File: config.mk
export PLATFORM = asap7
export DESIGN_NAME = encoder_16to4
export DESIGN_NICKNAME = d
export VERILOG_FILES = /design/src/rtl/encoder_16to4.sv
export SDC_FILE = /design/constraint.sdc
export NUM_CORES = 1
export LEC_CHECK = 0
export ABC_AREA = 1
export BUFFER_PORTS_ARGS = -buffer_cell BUFx2_ASAP7_75t_R
export CAP_MARGIN = 10
export CORE_MARGIN = 1.5
export CORE_UTILIZATION = 25
export CORNER = BC
export DETAILED_ROUTE_END_ITERATION = 12
export PLACE_DENSITY = 0.57
export REMOVE_ABC_BUFFERS = 1
export SLEW_MARGIN = 0
export SYNTH_ARGS = -nofsm -noshare
export SYNTH_HDL_FRONTEND = slang
export SYNTH_SLANG_ARGS = --single-unit
File: constraint.sdc
# times in ps, capacitances in fF
create_clock -name clk -period 150 [get_ports clk]
set_clock_uncertainty 15 [all_clocks]
set_input_delay 7.5 -clock clk [delete_from_list [all_inputs] [get_ports clk]]
set_output_delay 7.5 -clock clk [all_outputs]
set_load 5 [all_outputs]
File: src/rtl/encoder_16to4.sv
// encoder_16to4 : registered 16-to-4 binary encoder.
//
// Compresses a one-hot (normally) 16-bit vector into the 4-bit index of the
// set bit. Multi-hot inputs resolve by priority; an all-zero input is
// reported through valid=0 with o=0.
//
// Parameters:
//   PRIORITY_HIGH  1: highest set index wins, 0: lowest set index wins.
//
// Ports:
//   clk    in   1   system clock, rising edge
//   rst    in   1   synchronous reset, active-high (overrides en)
//   en     in   1   capture enable
//   i      in  16   input vector
//   o      out  4   registered index of the selected bit
//   valid  out  1   registered, captured i was non-zero
//   err    out  1   registered, captured i had more than one bit set
//                   (only when ENC_ERR_EN is defined)
//
// Build option: define ENC_ERR_EN to add the err port and multi-hot detect.

module encoder_16to4 #(
  parameter int PRIORITY_HIGH = 1
) (
  input  logic        clk,
  input  logic        rst,
  input  logic        en,
  input  logic [15:0] i,
  output logic [3:0]  o,
  output logic        valid
`ifdef ENC_ERR_EN
  ,
  output logic        err
`endif
);

  logic [3:0] enc;

  // Scan direction sets the priority: the last matching bit in the scan wins.
  always_comb begin
    enc = 4'd0;
    if (PRIORITY_HIGH != 0) begin
      for (int k = 0; k < 16; k++) begin
        if (i[k]) enc = 4'(k);
      end
    end else begin
      for (int k = 15; k >= 0; k--) begin
        if (i[k]) enc = 4'(k);
      end
    end
  end

  always_ff @(posedge clk) begin
    if (rst) begin
      o     <= 4'd0;
      valid <= 1'b0;
    end else if (en) begin
      o     <= enc;
      valid <= |i;
    end
  end

`ifdef ENC_ERR_EN
  logic multi;

  // Clearing the lowest set bit leaves something only if two or more were set.
  assign multi = |(i & (i - 16'd1));

  always_ff @(posedge clk) begin
    if (rst) begin
      err <= 1'b0;
    end else if (en) begin
      err <= multi;
    end
  end
`endif

endmodule

==> results of run 1 <==
[layer usage]
layer,share of wire,vias up
M2,0.39,251
M4,0.15,12
M3,0.35,27
M1,-,247
M5,0.094,0
M6,0,0
M7,0,-
[cell usage in the layout (no fill, tap or decap)]
cell type,count
AND4x1,1
AND3x1,1
DFFHQNx1,5
OR2x2,1
NOR2x1,3
INVx1,17
BUFx2,37
AO21x1,2
OR5x1,1
AOI21x1,4
NAND2x1,4
OA211x2,3
OAI21x1,3
INVx2,1
OR4x1,1
OA21x2,6
NAND3x1,1
[cell families (layout without fill, tap and decap cells)]
logic type | after synthesis | after routing | share of synthesized area
AOI/OAI and AO/OA | 18 | 18 | 0.356
buffers and inverters | 18 | 55 | 0.146
DFF | 5 | 5 | 0.266
and+or+nand+nor | 13 | 13 | 0.231
[worst min-delay path by stage]
stage,to,startpoint,slack [ps]
detailed placement,o[2]$_SDFFE_PP0P_,rst,5
global route,o[1]$_SDFFE_PP0P_,i[13],0.1
finish,o[1]$_SDFFE_PP0P_,i[13],0.7
floorplan,o[2]$_SDFFE_PP0P_,rst,-11
global placement,o[2]$_SDFFE_PP0P_,rst,5
CTS,o[1]$_SDFFE_PP0P_,i[13],0.8
[sequential cells by signal, indices dropped and copies added, names as in the netlist]
register / flops
valid: 1
o: 4
[power by group through the flow]
stage | registers, uW | logic (uW) | clock network, uW
after floorplan | 56.3 | 30.7 | 0
final | 55.4 | 57.3 | 55.5
after global routing | 55.5 | 60.1 | 58.5
after global placement | 56.4 | 51.4 | 0
after detailed placement | 56.5 | 51.6 | 0
after CTS | 55.4 | 57.7 | 56.2
[critical path, cell delays in order]
cell and delay (ps):
BUFx2 11, INVx1 11, AND4x1 30, NAND2x1 8, AO21x1 16, OA21x2 13
NOR2x1 7, BUFx2 13
[per-stage QoR]
stage | util | instance area (um^2) | cells | power [uW] | hold slack [ps]
after floorplan | - | 5.48 | 54 | 87.0 | -11.2
after global placement | 0.403 | 8.09 | 109 | 108 | 4.86
after detailed placement | 0.403 | 8.09 | 109 | 108 | 4.66
after CTS | 0.454 | 9.11 | 123 | 169 | 0.765
after global routing | 0.454 | 9.11 | 123 | 174 | 0.107
final | 0.454 | 9.11 | 123 | 168 | 0.686
[what timing repair did]
action,4_1_cts,5_1_grt
hold buffers,10,0
endpoints found under the hold margin,5,0
setup buffers,0,0
[layout make-up]
type	count	share of cell area
inverters	18	0.0880
flip-flops and latches	5	0.160
well taps	32	0.102
repair buffers	33	0.264
clock buffers	4	0.0320
multi-input cells	31	0.354
==> flow_summary_export.csv, run 1 <==
group,metric,value,unit
sta,finalCriticalPeriod,114,ps
clock_tree,cts_max_level,1,
final_layout,diodes,0,
grt,grt_util_m4,0.0275,
synthesis,syn_area,5.48,um^2
detailed_routing,via_per_inst,4.37,
sta,setup_viol,0,
grt,use_m2,0.0494,
detailed_routing,first_iter_violations,3,
power,p_per_area,18400,nW/um^2
synthesis,synth.most_common_cell,"INVx1",
sta,tns,0,ps
clock_tree,clk_latency,26,ps
grt,track_usage,0.0287,
final_layout,register_area,1.46,um^2
worst_setup_path,cp-start-kind,"input port",
worst_setup_path,cp.arrival,116,ps
grt,grt-ovfl-total,0,
detailed_routing,wl_m4,19,um
floorplan,die_h,7.68,um
detailed_routing,via_count,537,
detailed_routing,wire_per_inst,1.03,um
detailed_routing,final_antenna_net_count,0,
sta,worst_slack,35.8,ps
floorplan,start_util,0.273,
synthesis,yosys-top-cells-count,"INVx1, OA21x2, DFFHQNx1",
clock_tree,clk_pin_slew,9,ps
floorplan,num_rows,16,
sta,hold_violations,0,
final_layout,fillCellCount,129,
outcome,outcome,"complete, no violations",
power,leakage,0.00461,uW
sta,rsz0062_at_grt,"false",
worst_setup_path,rrSetupSlack,49,ps
placement,dp_slack,17.2,ps
synthesis,ys_warn_count,1,
synthesis,yosysSeqAreaShare,0.266,
sta,finalMaxSlewViolations,0,
detailed_routing,wl_m3,45,um
floorplan,dieArea,59.0,um^2
final_layout,drive_gt1_frac,0.527,
clock_tree,cts_sinks,5,
grt,gr-max-usage-layer,"M2",
worst_setup_path,cp.required,152,ps
worst_hold_path,hold_class,"in2reg",
floorplan,core_region_area,20.1,um^2
power,switching_share,0.302,
detailed_routing,drtPass1Iterations,2,
clock_tree,clockBufferDepth,2,
detailed_routing,drc,0,
worst_setup_path,critical_path_class,"in2reg",
grt,grt_max_degree,7,
final_layout,fin_nets,111,
grt,grt_pass1_vias,572,
synthesis,yosysTopAreaCell,"DFFHQNx1",
synthesis,synth_seq_cells,5,
placement,post-dp-hpwl,114,um
synthesis,synth.distinct_cells,16,
worst_setup_path,crit_end,"o[2]$_SDFFE_PP0P_",
power,p_switching,50.7,uW
worst_setup_path,startpoint,"i[10]",
synthesis,ys_top_cells_by_area,"DFFHQNx1, INVx1, OA21x2",
worst_hold_path,whs_path_depth,4,
sta,maxSlewHeadroom,0.932,
clock_tree,clockRootBuffer,"BUFx2",
placement,place.gp.congestion,0.483,
final_layout,syn2layout_area_growth,66.2,%
worst_setup_path,reg2reg_depth,3,
detailed_routing,wirelength,127,um
worst_setup_path,timing.rr.end,"o[0]$_SDFFE_PP0P_",
power,power_frac_comb,0.341,
floorplan,boundaryPins,24,
final_layout,multi_input_area,3.22,um^2
detailed_routing,m2Wirelength,49,um
synthesis,synthFlopType,"DFFHQNx1",
clock_tree,cts_buffers,3,
synthesis,syn_area_per_cell,0.102,um^2
synthesis,syn_inst,54,
sta,fmax,8760,MHz
power,power_frac_seq,0.329,
synthesis,synth_top_area_share,0.266,
synthesis,ys_async_sr_fraction,0,
grt,grt_pass1_wl,213,um
power,clock_power_share,0.330,
grt,use_m3,0.0448,
job,cap_violations,0,
worst_setup_path,crit_path_max_fanout,3,
clock_tree,tritoncts,"done",
power,ir_worst_vdd,5.56,mV
sta,finalCritPeriodShare,0.761,
power,p_int,117,uW
clock_tree,cts_resized,0,
worst_setup_path,critPathCaptureType,"flop",
placement,port-buffer-count,23,
worst_setup_path,r2r_start,"o[0]$_SDFFE_PP0P_",
sta,worst_pin_slew,21.9,ps
floorplan,die_w,7.68,um
No activity file was read; power rests on OpenSTA's default activity.
==> run 2, diff against run 1 <==
- clock period: 150 -> 110 ps (I/O delays scaled with it)
==> flow_summary_export.csv, run 2 (synthesis results as in run 1) <==
group,metric,value,unit
clock_tree,cts_buffers,3,
sta,fmax,9150,MHz
detailed_routing,wl_m4,21,um
detailed_routing,m2Wirelength,49,um
clock_tree,cts_max_level,1,
outcome,outcome,"complete, no violations",
sta,finalCritPeriodShare,0.993,
floorplan,die_w,7.68,um
floorplan,boundaryPins,24,
sta,finalMaxSlewViolations,0,
worst_hold_path,hp-start,"i[0]",
placement,place.gp.congestion,0.490,
grt,grt_pass1_vias,606,
detailed_routing,drtPass1Iterations,2,
grt,grt-ovfl-total,0,
final_layout,final_common_cell,"BUFx2",
worst_setup_path,timing.rr.end,"o[0]$_SDFFE_PP0P_",
placement,post-dp-hpwl,121,um
grt,gr-max-usage-layer,"M2",
sta,holdWs,1.90,ps
sta,finalCriticalPeriod,109,ps
clock_tree,clk_pin_slew,9,ps
clock_tree,clk_latency,26,ps
power,p_per_area,23900,nW/um^2
placement,port-buffer-count,23,
final_layout,fin_area,10.3,um^2
worst_setup_path,cp_top_family,"flip-flops",
final_layout,final_cell_mix,"BUFx2, BUFx3, INVx1",
floorplan,num_rows,16,
final_layout,fin_util,0.512,
worst_setup_path,critPathBufInv,2,
worst_setup_path,rrSetupSlack,9,ps
worst_setup_path,cp_slowest_cell,"DFFHQNx1",
job,cap_violations,0,
detailed_routing,via_per_inst,4.27,
worst_setup_path,cp.required,90,ps
final_layout,reg_top3,"o: 4 flops, valid: 1 flops",
floorplan,start_util,0.273,
grt,grt_max_degree,6,
worst_setup_path,crit_path_max_fanout,2,
floorplan,die_h,7.68,um
worst_setup_path,critPathCaptureType,"output pin",
worst_setup_path,critical_path_class,"reg2out",
grt,use_m2,0.0562,
final_layout,syn2layout_area_growth,87.2,%
detailed_routing,wire_per_inst,0.985,um
worst_setup_path,r2r_start,"o[0]$_SDFFE_PP0P_",
sta,maxSlewHeadroom,0.932,
final_layout,regMostFlops,"o",
power,leakage,0.00559,uW
worst_setup_path,path_cells,"INVx1 > BUFx3",
floorplan,dieArea,59.0,um^2
final_layout,final_cells,135,
grt,use_m3,0.0502,
worst_setup_path,worst-path-stages,2,
placement,post_dp_cell_area,9.05,um^2
sta,hold_violations,0,
final_layout,diodes,0,
worst_hold_path,min_to,"valid$_SDFFE_PP0P_",
sta,rsz0062_at_grt,"true",
worst_setup_path,cp.arrival,89,ps
detailed_routing,drc,0,
grt,track_usage,0.0315,
clock_tree,tritoncts,"done",
grt,grt_pass1_wl,228,um
final_layout,largest_register_ffs,4,
clock_tree,clockRootBuffer,"BUFx2",
detailed_routing,wirelength,133,um
detailed_routing,final_antenna_net_count,0,
worst_setup_path,max_stage_delay,38,ps
grt,grt_util_m4,0.0275,
sta,setup_viol,0,
sta,worst_pin_slew,21.9,ps
detailed_routing,via_count,576,
power,ir_worst_vdd,7.84,mV
worst_hold_path,whs_path_depth,3,
clock_tree,cts_sinks,5,
placement,dp.cells,120,
worst_hold_path,hold_class,"in2reg",
clock_tree,clockBufferDepth,2,
final_layout,drive_gt1_frac,0.583,
worst_setup_path,reg2reg_depth,3,
worst_setup_path,cp-start-kind,"flop",
floorplan,core_region_area,20.1,um^2
final_layout,fin_nets,123,
power,finalPower,246,uW
detailed_routing,wl_m3,49,um
detailed_routing,first_iter_violations,6,
==> run 2: how the worst max path moves through the flow <==
stage / start / to / slack (ps)
floorplan: valid$_SDFFE_PP0P_ / valid$_SDFFE_PP0P_ / -8
global placement: i[2] / o[0]$_SDFFE_PP0P_ / -19
detailed placement: i[2] / o[0]$_SDFFE_PP0P_ / -18
CTS: o[2]$_SDFFE_PP0P_ / o[2] / 0.2
global route: o[1]$_SDFFE_PP0P_ / o[1] / -4
finish: o[2]$_SDFFE_PP0P_ / o[2] / 0.8
==> run 2: repair_timing <==
item	in CTS	in global routing
setup buffers	2	1
endpoints found under the setup margin	5	5
gates resized for setup	5	0
hold buffers	8	0
endpoints found under the hold margin	5	0
==> run 2: layout make-up <==
type / instances / area (um^2)
multi-input cells: 31 / 3.22
inverters: 18 / 0.802
clock buffers: 4 / 0.292
flip-flops and latches: 5 / 1.46
well taps: 32 / 0.933
repair buffers: 45 / 3.56
fillers: 127 / 9.80
==> run 2: tightest hold or removal path, cell delays in order <==
cell	delay, ps
BUFx2	10
OR5x1	14
OA21x2	15
==> run 2: routing by layer <==
| metal | vias up | share of wire |
|---|---|---|
| M2 | 266 | 0.37 |
| M4 | 10 | 0.16 |
| M5 | 0 | 0.11 |
| M6 | 0 | 0 |
| M1 | 271 | - |
| M7 | - | 0 |
| M3 | 29 | 0.37 |
==> run 2: through the flow <==
| step | setup TNS, ps | setup WS, ps |
|---|---|---|
| 2_1_floorplan | -22.5 | -8.23 |
| 3_3_place_gp | -67.8 | -18.7 |
| 3_5_place_dp | -68.7 | -18.5 |
| 4_1_cts | 0 | 0.224 |
| 5_1_grt | -15.8 | -3.81 |
| 6_report | 0 | 0.755 |
==> run 2: where the power goes <==
part           switching (uW)  leakage [uW]  internal [uW]
sequential               1.92      0.000790           73.5
clock                    28.5      0.000174           47.6
combinational            42.0       0.00463           52.3
total                    72.4       0.00559            173
==> run 3, diff against run 2 <==
- PLACE_DENSITY: 0.57 -> 0.5
==> flow_summary_export.csv, run 3 (synthesis results as in run 1) <==
group,metric,value,unit
detailed_routing,wire_per_inst,0.977,um
power,leakage,0.00530,uW
grt,use_m2,0.0556,
worst_setup_path,critical_path_class,"reg2out",
placement,post-dp-hpwl,117,um
final_layout,reg_top3,"o: 4 flops, valid: 1 flops",
sta,tns,0,ps
worst_setup_path,cp.arrival,89,ps
floorplan,core_region_area,20.1,um^2
grt,track_usage,0.0288,
worst_hold_path,hold_class,"in2reg",
placement,place.gp.congestion,0.512,
clock_tree,tritoncts,"done",
grt,grt_pass1_vias,542,
worst_setup_path,critPathCaptureType,"output pin",
floorplan,start_util,0.273,
job,cap_violations,0,
placement,dp_slack,-18.8,ps
sta,holdWs,1.57,ps
clock_tree,clk_pin_slew,9,ps
sta,fmax,9140,MHz
floorplan,num_rows,16,
sta,finalCritPeriodShare,0.994,
power,clock_power_share,0.319,
final_layout,final_common_cell,"BUFx2",
final_layout,final_cell_mix,"BUFx2, INVx1, BUFx3",
grt,grt_util_m4,0.0261,
final_layout,fillCellCount,138,
detailed_routing,drc,0,
floorplan,dieArea,59.0,um^2
final_layout,diodes,0,
worst_setup_path,path_cells,"INVx1 > BUFx3",
power,power_frac_comb,0.369,
detailed_routing,via_per_inst,4.23,
clock_tree,clk_latency,26,ps
detailed_routing,first_iter_violations,3,
clock_tree,cts_setup_buffers,0,
grt,gr-max-usage-layer,"M2",
detailed_routing,drtPass1Iterations,3,
floorplan,die_h,7.68,um
placement,port-buffer-count,23,
sta,finalMaxSlewViolations,0,
grt,grt_max_degree,7,
detailed_routing,wirelength,128,um
power,p_per_area,24300,nW/um^2
final_layout,drive_gt1_frac,0.566,
sta,worst_pin_slew,22.7,ps
outcome,outcome,"complete, no violations",
sta,worst_slack,0.622,ps
final_layout,regMostFlops,"o",
detailed_routing,via_count,554,
final_layout,largest_register_ffs,4,
floorplan,boundaryPins,24,
power,p_int,169,uW
worst_setup_path,cp.required,90,ps
detailed_routing,final_antenna_net_count,0,
worst_setup_path,max_stage_delay,38,ps
clock_tree,clockRootBuffer,"BUFx2",
sta,hold_violations,0,
clock_tree,cts_sinks,5,
worst_setup_path,cp_slowest_cell,"DFFHQNx1",
sta,rsz0062_at_grt,"true",
final_layout,multi_input_area,3.22,um^2
power,power_frac_seq,0.312,
grt,grt-ovfl-total,0,
grt,grt_pass1_wl,206,um
sta,finalCriticalPeriod,109,ps
final_layout,register_area,1.46,um^2
worst_setup_path,critPathBufInv,2,
worst_setup_path,cp-start-kind,"flop",
worst_setup_path,crit_path_max_fanout,2,
worst_setup_path,cp_top_family,"flip-flops",
power,switching_share,0.298,
power,p_switching,72.0,uW
clock_tree,cts_max_level,1,
floorplan,die_w,7.68,um
final_layout,fin_nets,119,
clock_tree,cts_buffers,3,
grt,use_m3,0.0379,
sta,setup_viol,0,
clock_tree,clockBufferDepth,2,
final_layout,syn2layout_area_growth,81.1,%
sta,maxSlewHeadroom,0.929,
power,ir_worst_vdd,6.57,mV
[run 3: path summary, 6_finish.rpt]
path              slack [ps]  cells after the start               from           endpoint
setup / recovery         0.6                      2  o[0]$_SDFFE_PP0P_               o[0]
hold / removal             2                      6              i[13]  o[0]$_SDFFE_PP0P_
setup reg to reg          12                      3  o[1]$_SDFFE_PP0P_  o[1]$_SDFFE_PP0P_
hold reg to reg           31                      2  o[0]$_SDFFE_PP0P_  o[0]$_SDFFE_PP0P_
[run 3: power by group through the flow]
stage               sequential (uW)  combinational (uW)  clock (uW)
floorplan                      76.7                41.9           0
global placement               76.9                82.0           0
detailed placement             76.9                82.2           0
CTS                            75.5                89.8        77.9
global route                   75.5                92.9        81.2
finish                         75.4                88.9        76.9
[run 3: cell type report]
class	instances	share of cell area
multi-input cells	31	0.325
repair buffers	41	0.325
flip-flops and latches	5	0.147
well taps	32	0.0940
inverters	18	0.0808
clock buffers	4	0.0294
[run 3: layer usage]
metal	wire, um	up-vias
M7	0	-
M1	-	263
M3	43	32
M6	0	0
M4	20	11
M5	12	0
M2	52	248
[run 3: per-stage QoR]
| stage | total power [uW] | instances | utilization | cell area, um^2 |
|---|---|---|---|---|
| global placement | 159 | 120 | 0.451 | 9.05 |
| floorplan | 119 | 54 | - | 5.48 |
| detailed placement | 159 | 120 | 0.451 | 9.05 |
| finish | 241 | 131 | 0.495 | 9.93 |
| global route | 250 | 131 | 0.495 | 9.93 |
| CTS | 243 | 131 | 0.495 | 9.93 |
[run 3: tightest hold or removal path, delay by kind of cell]
family | cells | cell delay [ps]
AO/OA/AOI/OAI | 2 | 12
buffers and inverters | 3 | 29
AND/OR/NAND/NOR | 1 | 7
[run 3: what timing repair did]
action | CTS | global route
endpoints found under the hold margin | 5 | 0
hold buffers | 7 | 0
setup endpoints to repair | 5 | 5
resized for setup | 5 | 0
